<file path="src/rtl/cpu_io_pkg.sv">
// Shared definitions for memory-mapped cpu I/O blocks: register offsets,
// timer CTRL bit positions and the timer's default base address.
package cpu_io_pkg;

  localparam logic [15:0] TIMER_BASE_ADDR = 16'hFF00;

  localparam logic [15:0] OFF_CTRL  = 16'd0;
  localparam logic [15:0] OFF_LOAD  = 16'd1;
  localparam logic [15:0] OFF_COUNT = 16'd2;
  localparam logic [15:0] OFF_STAT  = 16'd3;
  localparam logic [15:0] OFF_PRESC = 16'd4;

  localparam int CTRL_EN          = 0;
  localparam int CTRL_AUTO_RELOAD = 1;
  localparam int CTRL_IRQ_EN      = 2;
  localparam int CTRL_W           = 3;

  // True when a bus offset (addr - base, modulo 2^16) lands on a register.
  function automatic logic off_in_range(input logic [15:0] off);
    return off <= OFF_PRESC;
  endfunction

endpackage

</file>
<file path="src/rtl/io_prescaler.sv">
// Clock divider: produces a one-cycle tick every div+1 enabled cycles.
module io_prescaler #(
  parameter int W = 8
) (
  input  logic         clk,
  input  logic         reset,
  input  logic         en,
  input  logic         clr,
  input  logic [W-1:0] div,
  output logic         tick
);

  logic [W-1:0] pcnt_q, pcnt_d;

  assign tick = en && (pcnt_q == div);

  // Count while enabled, wrap on tick; clr (LOAD write) restarts the period.
  always_comb begin
    pcnt_d = pcnt_q;
    if (clr)       pcnt_d = '0;
    else if (en)   pcnt_d = tick ? '0 : pcnt_q + W'(1);
  end

  // Prescaler counter register.
  always_ff @(posedge clk) begin
    if (reset) pcnt_q <= '0;
    else       pcnt_q <= pcnt_d;
  end

endmodule

</file>
<file path="src/rtl/io_timer.sv">
// Memory-mapped programmable down-counter timer with level interrupt.
module io_timer
  import cpu_io_pkg::*;
#(
  parameter logic [15:0] BASE_ADDR = TIMER_BASE_ADDR,
  parameter int          CNT_W     = 16,
  parameter int          PRESC_W   = 8
) (
  input  logic        clk,
  input  logic        reset,
  input  logic [15:0] addr,
  input  logic [15:0] wr_data,
  input  logic        we,
  input  logic        re,
  output logic [15:0] rd_data,
  output logic        rd_oe,
  output logic        irq
);

  logic [CTRL_W-1:0]  ctrl_q,  ctrl_d;
  logic [CNT_W-1:0]   load_q,  load_d;
  logic [CNT_W-1:0]   count_q, count_d;
  logic               exp_q,   exp_d;
  logic [PRESC_W-1:0] presc_q, presc_d;

  logic [15:0] off;
  logic        in_range, wr, tick;

  assign off      = addr - BASE_ADDR;
  assign in_range = off_in_range(off);
  assign wr       = we && in_range;

  io_prescaler #(.W(PRESC_W)) u_presc (
    .clk   (clk),
    .reset (reset),
    .en    (ctrl_q[CTRL_EN]),
    .clr   (wr && (off == OFF_LOAD)),
    .div   (presc_q),
    .tick  (tick)
  );

  // Next state: STAT clear first so an expiry tick can re-set EXPIRED,
  // then tick effects, then CTRL/LOAD writes which override the tick.
  always_comb begin
    ctrl_d  = ctrl_q;
    load_d  = load_q;
    count_d = count_q;
    exp_d   = exp_q;
    presc_d = presc_q;

    if (wr && off == OFF_STAT && wr_data[0]) exp_d = 1'b0;

    if (tick) begin
      if (count_q != '0) begin
        count_d = count_q - CNT_W'(1);
      end else begin
        exp_d = 1'b1;
        if (ctrl_q[CTRL_AUTO_RELOAD]) count_d = load_q;
        else                          ctrl_d[CTRL_EN] = 1'b0;
      end
    end

    if (wr) begin
      case (off)
        OFF_CTRL:  ctrl_d  = wr_data[CTRL_W-1:0];
        OFF_LOAD: begin
          load_d  = wr_data[CNT_W-1:0];
          count_d = wr_data[CNT_W-1:0];
        end
        OFF_PRESC: presc_d = wr_data[PRESC_W-1:0];
        default: ;
      endcase
    end
  end

  // Register file and counter state.
  always_ff @(posedge clk) begin
    if (reset) begin
      ctrl_q  <= '0;
      load_q  <= '0;
      count_q <= '0;
      exp_q   <= 1'b0;
      presc_q <= '0;
    end else begin
      ctrl_q  <= ctrl_d;
      load_q  <= load_d;
      count_q <= count_d;
      exp_q   <= exp_d;
      presc_q <= presc_d;
    end
  end

  assign irq   = exp_q & ctrl_q[CTRL_IRQ_EN];
  assign rd_oe = re && in_range;

  // Read mux: side-effect free, zero-extended, zero when not selected.
  always_comb begin
    rd_data = '0;
    if (rd_oe) begin
      case (off)
        OFF_CTRL:  rd_data = 16'(ctrl_q);
        OFF_LOAD:  rd_data = 16'(load_q);
        OFF_COUNT: rd_data = 16'(count_q);
        OFF_STAT:  rd_data = 16'(exp_q);
        OFF_PRESC: rd_data = 16'(presc_q);
        default:   rd_data = '0;
      endcase
    end
  end

endmodule
</file>
<file path="config.mk">
export PLATFORM = ihp-sg13g2
export DESIGN_NAME = io_timer
export DESIGN_NICKNAME = d
export VERILOG_FILES = /design/src/rtl/cpu_io_pkg.sv /design/src/rtl/io_prescaler.sv /design/src/rtl/io_timer.sv
export SDC_FILE = /design/constraint.sdc
export NUM_CORES = 1
export LEC_CHECK = 0
export BUFFER_PORTS_ARGS = -buffer_cell sg13g2_buf_4
export CORE_MARGIN = 18
export CORE_UTILIZATION = 58
export DETAILED_ROUTE_END_ITERATION = 10
export PLACE_DENSITY = 0.88
export SYNTH_ARGS = -nofsm -noshare
export SYNTH_HDL_FRONTEND = slang
export SYNTH_SLANG_ARGS = --single-unit
</file>
<file path="constraint.sdc">
create_clock -name clk -period 2.7 [get_ports clk]
set_input_delay 0.675 -clock clk [delete_from_list [all_inputs] [get_ports clk]]
set_output_delay 0.675 -clock clk [all_outputs]
set_load 0.02 [all_outputs]
</file>
## Word-level counts from Yosys, hierarchy flattened

Cells that the tools add are included.

| operators by class | value |
|---|---|
| $add $sub $neg | 3 |
| multiply operators | 0 |
| divide/modulo/power cells | 0 |
| $lt $le $gt $ge | 1 |
| equality and inequality tests | 5 |
| shifts and indexed selects | 0 |
| multiplexer cells | 16 |
| bitwise logic cells | 1 |
| reduce and logical (&&, ||, !) cells | 12 |

Operators by type and width:

| cell | number |
|---|---|
| 2-to-1 mux 16 bit | 6 |
| one-hot mux 16 bit (5 select lines) | 1 |
| == test 16 x 2 -> 1 bit, second input constant | 2 |
| == test 16 x 1 -> 1 bit, second input constant | 1 |
| == test 16 x 3 -> 1 bit, second input constant | 1 |
| <= comparator 16 x 3 -> 1 bit, second input constant | 1 |
| logical NOT 16 bit | 1 |
| nonzero test 16 bit | 1 |
| subtractor 16 x 1 -> 16 bit, second input constant | 1 |
| subtractor 16 bit, second input constant | 1 |
| adder 8 x 1 -> 8 bit, second input constant | 1 |
| == test 8 bit | 1 |
| 2-to-1 mux 1 bit | 8 |
| 2-to-1 mux 8 bit | 1 |
| logical AND 1 bit | 6 |
| AND reduction 2 bit | 3 |
| OR reduction 2 bit | 1 |
| bitwise AND 1 bit | 1 |

| storage, ports and cells | value |
|---|---|
| register bits after elaboration | 52 |
| latch bits | 0 |
| RAM bits | 0 |
| bits in read-only memories | 0 |
| bits of input ports | 36 |
| memories | 0 |

## Logic depth before layout (Yosys ltp)

Gate-level depths: netlist (run 1).

| logic depth | value |
|---|---|
| word-level depth | 8 |
| depth in mapped cells | 8 |
| gate-level depth less buffers | 6 |

## Modules after synthesis

Synthesis (run 1) repeated with hierarchy kept, for this count alone.

| unflattened totals | value |
|---|---|
| cells, all modules | 419 |
| area, all modules | 6179.3 µm² |

Modules (own cells, without submodules):

| module | instances | cells each | area an instance (µm²) | seq. area each (µm²) |
|---|---|---|---|---|
| io_timer | 1 | 374 | 5315.7 | 2155.5 |
| io_prescaler | 1 | 45 | 863.7 | 391.9 |

## Least setup slack after synthesis (run 1)

OpenSTA, ideal clock, no wires.

| timing | value |
|---|---|
| kind | input to output |
| start point | in addr[7] |
| end point | out rd_data[10] |
| arrival | 1.877 ns |
| required time | 2.025 ns |
| slack | 0.148 ns |
| stages | 7 |
| cells stage by stage | nor4_2 -> nand4_1 -> nor4_2 -> o21ai_1 -> buf_4 -> buf_4 -> nor2_1 |

| on the way | value |
|---|---|
| cells in the longest elaborated chain, start to end | 4 |
| elaborated cells between the ends (all ways) | 10 |
| classes of those cells | 1 x add/sub; 1 x order compare; 4 x eq/ne; 2 x mux; 2 x reduce/logical |

RTL lines:

| item | RTL line | RTL |
|---|---|---|
| start: declaration | io_timer.sv:11 | `input logic [15:0] addr,` |
| subtractor 16 bit * | io_timer.sv:29 | `assign off = addr - BASE_ADDR;` |
| <= comparator 16 x 3 -> 1 bit, or another cell as far along | cpu_io_pkg.sv:20 | `return off <= OFF_PRESC;` |
| logical AND 1 bit / one-hot mux 16 bit (5 select lines) (equally long branches) | io_timer.sv:94, io_timer.sv:100 |  |
| 2-to-1 mux 16 bit * | io_timer.sv:99 | `if (rd_oe) begin` |
| end: declaration | io_timer.sv:15 | `output logic [15:0] rd_data,` |

Mark *: on every way between the ends. The rest lies on a longest branch, timed or not.

## Worst setup path after layout (run 1)

| timing | value |
|---|---|
| start point | in addr[7] |
| end point | out rd_data[9] |

The elaborated chain is that of the path after synthesis.

==> metrics.md, run 1 <==
| Metric | Value |
|---|---|
| Starting Density | `59.5%` |
| Worst Path Buf+Inv | `4` |
| Cell mode on critical path | `buf_4` |
| Post-route DRC violation count | `0` |
| Endpoints failing setup | `0` |
| Diodes inserted | `0` |
| CP Class | `primary input to primary output` |
| CTS tree | `done` |
| Longest Clk Path Bufs | `2` |
| Critical path's top delay family | `simple AND/OR/NAND/NOR gates` |
| Worst path required time | `2030 ps` |
| Crit start category | `primary input` |
| Syn avg cell area | `14.4 µm²` |
| Pwr dens | `192 nW/µm²` |
| Fill cells | `479` |
| Fin crit period | `2620 ps` |
| FF-to-FF Start | `u_presc.pcnt_q[3]` |
| Reg2reg setup slack | `870 ps` |
| Nets | `571` |
| GRT overflow | `0` |
| Vias per cell | `6.28` |
| Placement Rows | `26` |
| Ys Warns | `1` |
| Sequential Area | `2550 µm²` |
| GP Congestion | `0.480` |
| Worst Setup End Kind | `primary output` |
| Fmax | `0.381 GHz` |
| Max-fanout violation count | `0` |
| Number of CTS-inserted buffers | `9` |
| Die Area | `18700 µm²` |
| Max VDD drop | `4660 µV` |
| Slowest-stage cell, CP | `nor3_2` |
| Drt pass-1 iters | `4` |
| Max Slew Vio Count | `0` |
| Worst r2r path cells | `8` |
| Vias | `3372` |
| First-pass GRT wire length | `20.7 mm` |
| Seq/Total Area, Yosys | `43.4%` |
| Clk_skew | `6.40 ps` |
| Final Cycle Share | `97.1%` |
| Setup TNS | `0 ps` |
| Top-Level Pins | `54` |
| Fin util | `74.1%` |
| Worst setup path endpoint | `rd_data[9]` |
| GRT busiest layer | `Metal2` |
| Clock latency on the worst-skew pair | `230 ps` |
| Global Route Usage Sum | `9.92%` |
| Final hold viol count | `0` |
| FF-to-FF End | `count_q[8]` |
| LEAKAGE | `196 nW` |
| Hold buffer count at CTS | `0` |
| Hold WS | `319 ps` |
| Metal3 Usage GRT | `15.3%` |
| Worst path max stage delay | `220 ps` |
| Die height | `137 µm` |
| DRT Wirelength | `13.3 mm` |
| Initial drt markers | `297` |
| Critical-path maximum fanout | `7` |
| Result of the run | `completed` |
| Relative slew slack | `73.7%` |
| Slew @ Worst Pin | `659 ps` |
| ANT nets after route | `0` |
| Synth Instances | `406` |
| Largest net degree at the start of global routing | `9` |
| PortBufs | `53` |
| Max Cap Violations | `0` |
| Core region area | `9860 µm²` |
| TAP cells | `0` |
| Root buffer cell | `buf_4` |
| CP startpoint | `addr[7]` |
| Hold Path Stages | `2` |
| Layout cell share with drive strength beyond 1 | `14.5%` |
| Hold crit path type | `register to register` |
| Sink Count | `52` |
| Hpwl dp | `10.5 mm` |
| Clk slew on worst S/H paths | `50 ps` |
| H-Tree Depth | `3` |
| Post-Syn Area | `5870 µm²` |
| Arrival time worst endpoint | `1950 ps` |
| CP Depth | `10` |
| Multi-input gate area | `3050 µm²` |
| Metal2 GRT Util | `25.1%` |
| Synthesized flop and latch total | `52` |
| Area Growth Syn to Fin | `24.5%` |
| Initial antenna violation count | `0` |
| Chip width | `137 µm` |
| Vias in the first global route | `3274` |
| Netlist cell types | `32` |
| Routed length per placed instance | `24.8 µm` |
| GRT Metal4 Usage | `0.509%` |
| Critical path cell sequence | `buf_4 -> nor4_2 -> nand4_1 -> buf_2 -> or3_1 -> nor3_2 -> buf_8 -> a22oi_1 -> nor2_2 -> buf_4` |
-- worst register-to-register path, stage delays in order, from the launching register on --
cell and delay (ps):
dfrbpq_1 240, xnor2_1 120, nand4_1 260, nor3_1 360
buf_1 200, buf_1 170, nand3_1 100, a221oi_1 190
nor2_1 70
-- Yosys cell counts, drive strengths merged --
master | count | area, µm²
and3 | 2 | 25.4
nor4 | 11 | 152
o21ai | 28 | 254
xnor2 | 15 | 218
nor2 | 29 | 210
buf | 25 | 198
nor3 | 11 | 114
or3 | 5 | 63.5
nand2b | 4 | 36.3
nand4 | 8 | 87.1
nor2b | 3 | 27.2
nand3 | 27 | 245
nand2 | 65 | 475
dfrbpq | 52 | 2550
inv | 12 | 65.3
and2 | 14 | 127
a22oi | 20 | 217
or4 | 1 | 14.5
a221oi | 5 | 72.6
xor2 | 3 | 43.5
or2 | 4 | 36.3
tiehi | 1 | 7.26
a21oi | 50 | 459
and4 | 4 | 58.1
nand3b | 3 | 38.1
mux2 | 4 | 72.6
-- worst min path at each step --
stage	start	end	slack (ps)
global route	load_q[0]	load_q[0]	340
floorplan	load_q[5]	load_q[5]	280
finish	load_q[8]	load_q[8]	320
global placement	load_q[8]	load_q[8]	300
CTS	load_q[8]	load_q[8]	320
detailed placement	load_q[8]	load_q[8]	310
-- layout make-up --
class	instances	area share, %
multi-input combinational	316	41.8
sequential	52	34.9
timing repair buffer	92	15.2
tie	52	5.17
clock buffer	9	1.79
inverter	12	0.895
clock inverter	4	0.298
-- flip-flops by register name, indices dropped and copies added, names as in the netlist --
name            cells
count_q            16
ctrl_q              3
exp_q               1
load_q             16
presc_q             8
u_presc.pcnt_q      8
-- cell usage in the layout, fill, tap and decap left out, drive strengths merged --
cell type,instances
dfrbpq,52
nor2b,3
nor4,11
a221oi,5
buf,101
and3,2
o21ai,28
or2,4
nand4,8
nand2,65
and2,14
a22oi,20
nor3,11
or3,5
xor2,3
nor2,29
nand3,27
nand3b,3
xnor2,15
and4,4
tiehi,52
nand2b,4
or4,1
a21oi,50
inv,16
mux2,4
-- per-stage QoR --
step	cell area [µm²]	setup slack, ps	total power (W)	cells
final	7300	77.5	0.00140	537
after global routing	7300	-21.6	0.00144	537
after CTS	7220	20.4	0.00141	533
after detailed placement	7070	34.8	0.00111	520
after global placement	7070	70.4	0.00111	520
after floorplan	6240	148	0.00107	457
-- what timing repair did --
| action | 4_1_cts | 5_1_grt |
|---|---|---|
| setup buffers | 0 | 4 |
| endpoints found under the setup margin | 0 | 14 |
| resized for setup | 0 | 10 |
-- metal layers --
layer	wire length (µm)	share of wire (%)
Metal4	812	6.1
Metal5	52	0.39
Metal3	5800	44
Metal2	6640	50
-- cells by family (layout without fill, tap and decap cells) --
family                 count (synthesis)  in the layout  synth area share, %
other                                  1             52                0.124
buffers and inverters                 37            117                 4.49
multiplexers                           4              4                 1.24
flip-flops                            52             52                 43.4
XOR/XNOR                              18             18                 4.45
AND/OR/NAND/NOR                      191            191                 29.2
AO/OA/AOI/OAI                        103            103                 17.1
-- power breakdown --
| part | switching (W) | internal (W) |
|---|---|---|
| clock network | 0.000170 | 0.000128 |
| logic | 0.0000355 | 0.0000291 |
| registers | 0.00000000407 | 0.00104 |
(Power assumes the default switching activity.)
==> inputs of run 2 (changes only) <==
CAP_MARGIN = 15   (was unset)
CORE_ASPECT_RATIO = 1.1   (was unset)
==> run 2 against run 1 <==
  * Cell count decreased by 1.1%
  * Flip-flop and latch count unchanged
  * Sequential power about the same
  * Worst hold slack improved by 2.6 ps
  * Maximum frequency increased by 0.45%
  * First-iteration DRC count decreased by 4.7%
  * Utilization decreased by 0.053 points
  * Global-route usage increased by 0.30 points
  * Combinational power decreased by 1%
  * Critical path type unchanged
  * Total power about the same
==> metrics.md, run 2 (synthesis gave the netlist of run 1 again) <==
| Metric | Value |
|---|---|
| Result of the run | `completed` |
| Vias | `3326` |
| Global Route Usage Sum | `10.2%` |
| GP Congestion | `0.520` |
| Die Area | `18700 µm²` |
| Crit start category | `primary input` |
| Critical-path maximum fanout | `7` |
| Hold crit path type | `register to register` |
| Chip width | `132 µm` |
| Fin crit period | `2610 ps` |
| DP Worst Slack | `71.6 ps` |
| Routed length per placed instance | `25.3 µm` |
| Switching share of power | `14.7%` |
| Hold WS | `322 ps` |
| Slew @ Worst Pin | `532 ps` |
| Root buffer cell | `buf_4` |
| Core region area | `9750 µm²` |
| CP Depth | `9` |
| Worst path required time | `2030 ps` |
| Clk slew on worst S/H paths | `50 ps` |
| CTS tree | `done` |
| Final Cycle Share | `96.7%` |
| PortBufs | `53` |
| Setup ws final | `89.3 ps` |
| Clk_skew | `10.7 ps` |
| Net Sw Power | `0.000206 W` |
| Hpwl dp | `10.7 mm` |
| Most common cell after layout, fill and taps aside | `nand2_1` |
| TAP cells | `0` |
| LEAKAGE | `194 nW` |
| Placement Rows | `27` |
| Critical path's top delay family | `simple AND/OR/NAND/NOR gates` |
| Hold Path Stages | `2` |
| Clock latency on the worst-skew pair | `240 ps` |
| Max Slew Vio Count | `0` |
| CP Class | `primary input to primary output` |
| Worst path max stage delay | `230 ps` |
| Setup TNS | `0 ps` |
| Internal | `0.00119 W` |
| Diodes inserted | `0` |
| Max Cap Violations | `0` |
| Biggest regs | `count_q x16, load_q x16` |
| Post-route DRC violation count | `0` |
| H-Tree Depth | `3` |
| Most frequent cells in the layout | `64 x nand2_1, 63 x buf_4, 52 x dfrbpq_1, 52 x tiehi, 49 x a21oi_1` |
| Worst Path Buf+Inv | `3` |
| Largest net degree at the start of global routing | `9` |
| Critical path cell sequence | `buf_4 -> nor4_2 -> and4_1 -> and2_1 -> and2_1 -> buf_1 -> a22oi_1 -> a21oi_1 -> buf_4` |
| Post-CTS sizing | `0` |
| Slowest-stage cell, CP | `and4_1` |
| Comb pwr share | `4.6%` |
| Fmax | `0.383 GHz` |
| Fin util | `74.0%` |
| Max-fanout violation count | `0` |
| Sink Count | `52` |
| Unrepaired setup endpoints after global routing | `false` |
| Starting Density | `60.2%` |
| Top-Level Pins | `54` |
| Drt pass-1 iters | `5` |
| Initial drt markers | `283` |
| Vias in the first global route | `3264` |
| Area Growth Syn to Fin | `23.0%` |
| Worst Setup End Kind | `primary output` |
| Power consumption | `0.00140 W` |
| Arrival time worst endpoint | `1940 ps` |
| Worst r2r path cells | `7` |
| Hold buffer count at CTS | `0` |
| Clk pwr share | `21.4%` |
| Endpoints failing setup | `0` |
| GRT overflow | `0` |
| Final hold viol count | `0` |
| Post-CTS Setup Inserts | `0` |
| Flop pwr share | `74.1%` |
| Die height | `141 µm` |
| Longest Clk Path Bufs | `2` |
| Pwr dens | `194 nW/µm²` |
| DRT Wirelength | `13.5 mm` |
| Vias per cell | `6.26` |
| Initial antenna violation count | `0` |
| Relative slew slack | `78.8%` |
| Layout cell share with drive strength beyond 1 | `13.9%` |
| Nets | `565` |
| First-pass GRT wire length | `21.5 mm` |
| Number of CTS-inserted buffers | `9` |
| Max VDD drop | `2250 µV` |
| ANT nets after route | `0` |
[run 2: cell types whose count changed in the layout (fill, tap and decap cells not counted)]
cell	previous run	this run
nor2_2	1	0
buf_1	31	28
buf_4	64	63
nor2_1	28	29
buf_8	2	0
[run 2: area by class of cell]
type                    instances  area, µm²
inverters                      12       65.3
clock buffers                   9        131
repair buffers                 86       1020
clock inverters                 4       21.8
tie cells                      52        377
multi-input cells             316       3050
fillers                       459       2530
flip-flops and latches         52       2550
[run 2: stage by stage]
stage | cells | instance area (µm²)
after floorplan | 457 | 6240
after global placement | 517 | 7050
after detailed placement | 517 | 7050
after CTS | 530 | 7200
after global routing | 531 | 7210
final | 531 | 7210
[run 2: power groups by stage]
| stage | combinational (W) | clock, W | sequential (W) |
|---|---|---|---|
| 2_1_floorplan | 0.0000215 | 0 | 0.00105 |
| 3_3_place_gp | 0.0000603 | 0 | 0.00105 |
| 3_5_place_dp | 0.0000615 | 0 | 0.00105 |
| 4_1_cts | 0.0000616 | 0.000305 | 0.00104 |
| 5_1_grt | 0.0000700 | 0.000331 | 0.00103 |
| 6_report | 0.0000639 | 0.000299 | 0.00104 |
[run 2: tightest hold or removal path: stages, from the launching register on]
cell	delay (ps)
dfrbpq_1	200
nand2_1	40
a21oi_1	50
[run 2: path summary, 6_finish.rpt]
path	from	endpoint	slack [ps]
setup / recovery	addr[7]	rd_data[0]	90
hold / removal	load_q[12]	load_q[12]	320
setup reg to reg	presc_q[6]	count_q[8]	790
hold reg to reg	load_q[12]	load_q[12]	320
[run 2: layer usage]
layer	global-route usage [%]	wire length, µm	up-vias
Metal5	0	49	-
Metal4	0.259	705	8
Metal3	14.8	5790	123
Metal2	27.6	6910	1522
Metal1	-	-	1673
==> inputs of run 3 (changes only) <==
CORE_MARGIN = 20   (was 18)
CORE_UTILIZATION = 59   (was 58)
CTS_BUF_LIST = sg13g2_buf_4 sg13g2_buf_8   (was unset)
PLACE_DENSITY = 0.9   (was 0.88)
clock period = 2.9 ns   (was 2.7 ns; I/O delays follow)
==> run 3 against run 2 <==
  * Utilization is 3.5 points higher
  * Sequential share of layout area is 0.053 points higher
  * Die area is 4.7% higher
  * Critical path depth stayed put
  * Cell count is 0.56% lower
  * Count of clock-buffer cells in the layout stayed put
  * Non-clock buffer count is 3 lower
  * Global-route usage is 0.88 points lower
  * First-iteration DRC count is 19% lower
  * Critical path type unchanged
==> metrics.md, run 3 (synthesis gave the netlist of run 1 again) <==
| Metric | Value |
|---|---|
| Relative slew slack | `77.3%` |
| CTS tree | `done` |
| Most frequent cells in the layout | `64 x nand2_1, 63 x buf_4, 52 x dfrbpq_1, 52 x tiehi, 49 x a21oi_1` |
| ANT nets after route | `0` |
| Clk slew on worst S/H paths | `50 ps` |
| Post-CTS sizing | `0` |
| Max Cap Violations | `0` |
| Fmax | `0.367 GHz` |
| Reg2reg setup slack | `1040 ps` |
| Global Route Usage Sum | `9.33%` |
| Arrival time worst endpoint | `2000 ps` |
| FF-to-FF End | `count_q[8]` |
| Sequential Area | `2550 µm²` |
| Worst path max stage delay | `200 ps` |
| Critical path's top delay family | `buffers and inverters` |
| Crit start category | `primary input` |
| Root buffer cell | `buf_4` |
| DP Area | `7040 µm²` |
| Final Cycle Share | `93.9%` |
| Clock latency on the worst-skew pair | `230 ps` |
| Min-delay src | `load_q[4]` |
| Final hold viol count | `0` |
| Post-route DRC violation count | `0` |
| Top-Level Pins | `54` |
| Die Area | `19500 µm²` |
| LEAKAGE | `166 nW` |
| Clk_skew | `10.6 ps` |
| Area Growth Syn to Fin | `22.8%` |
| Endpoints failing setup | `0` |
| Worst path required time | `2170 ps` |
| Placement Rows | `26` |
| Hold Path Stages | `2` |
| TAP cells | `0` |
| Core region area | `9290 µm²` |
| CP Class | `primary input to primary output` |
| Hold crit path type | `register to register` |
| DRT Wirelength | `13.1 mm` |
| Die height | `145 µm` |
| Switching share of power | `14.7%` |
| Vias in the first global route | `3210` |
| Result of the run | `completed` |
| Initial antenna violation count | `0` |
| Post-route design area | `7200 µm²` |
| Worst Hold End | `load_q[4]` |
| Worst Path Buf+Inv | `4` |
| Setup TNS | `0 ps` |
| Fin crit period | `2720 ps` |
| Nets | `562` |
| Slew @ Worst Pin | `569 ps` |
| Internal | `0.00111 W` |
| Initial drt markers | `229` |
| Critical-path maximum fanout | `7` |
| Hpwl dp | `10.5 mm` |
| Vias per cell | `6.29` |
| Flop pwr share | `74.1%` |
| Max-fanout violation count | `0` |
| Clk pwr share | `21.3%` |
| Multi-input gate area | `3050 µm²` |
| GP Congestion | `0.496` |
| Pwr dens | `181 nW/µm²` |
| Layout cell share with drive strength beyond 1 | `13.6%` |
| Drt pass-1 iters | `4` |
| Worst Setup End Kind | `primary output` |
| Most common cell after layout, fill and taps aside | `nand2_1` |
| CP startpoint | `addr[7]` |
| Routed length per placed instance | `24.8 µm` |
| Diodes inserted | `0` |
| Comb pwr share | `4.6%` |
| Max VDD drop | `15500 µV` |
| Sink Count | `52` |
| PortBufs | `53` |
| Fill cells | `429` |
| Longest Clk Path Bufs | `2` |
| FF-to-FF Start | `u_presc.pcnt_q[0]` |
| Slowest-stage cell, CP | `nor4_2` |
| Vias | `3319` |
| GRT overflow | `0` |
| Critical path cell sequence | `buf_4 -> nor4_2 -> nand4_1 -> buf_4 -> nor4_2 -> o21ai_1 -> buf_1 -> a21oi_1 -> buf_4` |
| Largest net degree at the start of global routing | `9` |
| Chip width | `135 µm` |
| Unrepaired setup endpoints after global routing | `false` |
| Biggest regs | `count_q x16, load_q x16` |
| H-Tree Depth | `3` |
| Starting Density | `63.1%` |
| First-pass GRT wire length | `20.7 mm` |
| Number of CTS-inserted buffers | `9` |
| Cell mode on critical path | `buf_4` |
| Max Slew Vio Count | `0` |
| Worst r2r path cells | `7` |
| Net Sw Power | `0.000191 W` |
==> run 3: metal layers <==
metal	vias up	global-route usage (%)	routed length, µm
Metal1	1665	-	-
Metal2	1494	23.9	6490
Metal3	160	14.1	5750
Metal4	0	0.350	881
Metal5	-	0	0
==> run 3: what timing repair did <==
item,4_1_cts,5_1_grt
setup endpoints to repair,0,12
setup buffers,0,1
hold buffers,0,0
==> run 3: tightest hold or removal path, stage by stage (launching register included) <==
cell and delay, ps:
dfrbpq_1 200, nand2_1 40, a21oi_1 50
==> run 3: final cells by class <==
cell class | count | area share, %
clock buffer | 9 | 1.81
clock inverter | 4 | 0.302
inverter | 12 | 0.907
timing repair buffer | 83 | 14.1
multi-input combinational | 316 | 42.3
tie | 52 | 5.24
sequential | 52 | 35.4
==> run 3: worst max-delay path by stage <==
stage                        endpoint  slack [ps]  depth (start not counted)
after detailed placement   rd_data[3]         110                          8
after floorplan           rd_data[10]         250                          7
after global placement     rd_data[1]         150                          9
after global routing       rd_data[0]         100                          9
final                      rd_data[5]         180                          9
after CTS                  rd_data[5]         110                          8
==> run 3: metrics by stage <==
step / hold WS, ps / power, W / setup WS, ps / util [%] / std cells
6_report: 321 / 0.00130 / 176 / 77.5 / 528
4_1_cts: 319 / 0.00131 / 106 / 77.4 / 527
2_1_floorplan: 281 / 0.00100 / 248 / - / 457
3_5_place_dp: 306 / 0.00104 / 113 / 75.7 / 514
3_3_place_gp: 298 / 0.00104 / 147 / 75.7 / 514
5_1_grt: 337 / 0.00134 / 98.6 / 77.5 / 528
==> run 3: power groups by stage <==
stage                     Clock, W  Sequential, W  Combinational, W
after CTS                 0.000285       0.000965         0.0000577
after global routing      0.000308       0.000963         0.0000644
after detailed placement         0       0.000980         0.0000574
final                     0.000278       0.000965         0.0000593
after global placement           0       0.000980         0.0000556
after floorplan                  0       0.000980         0.0000200
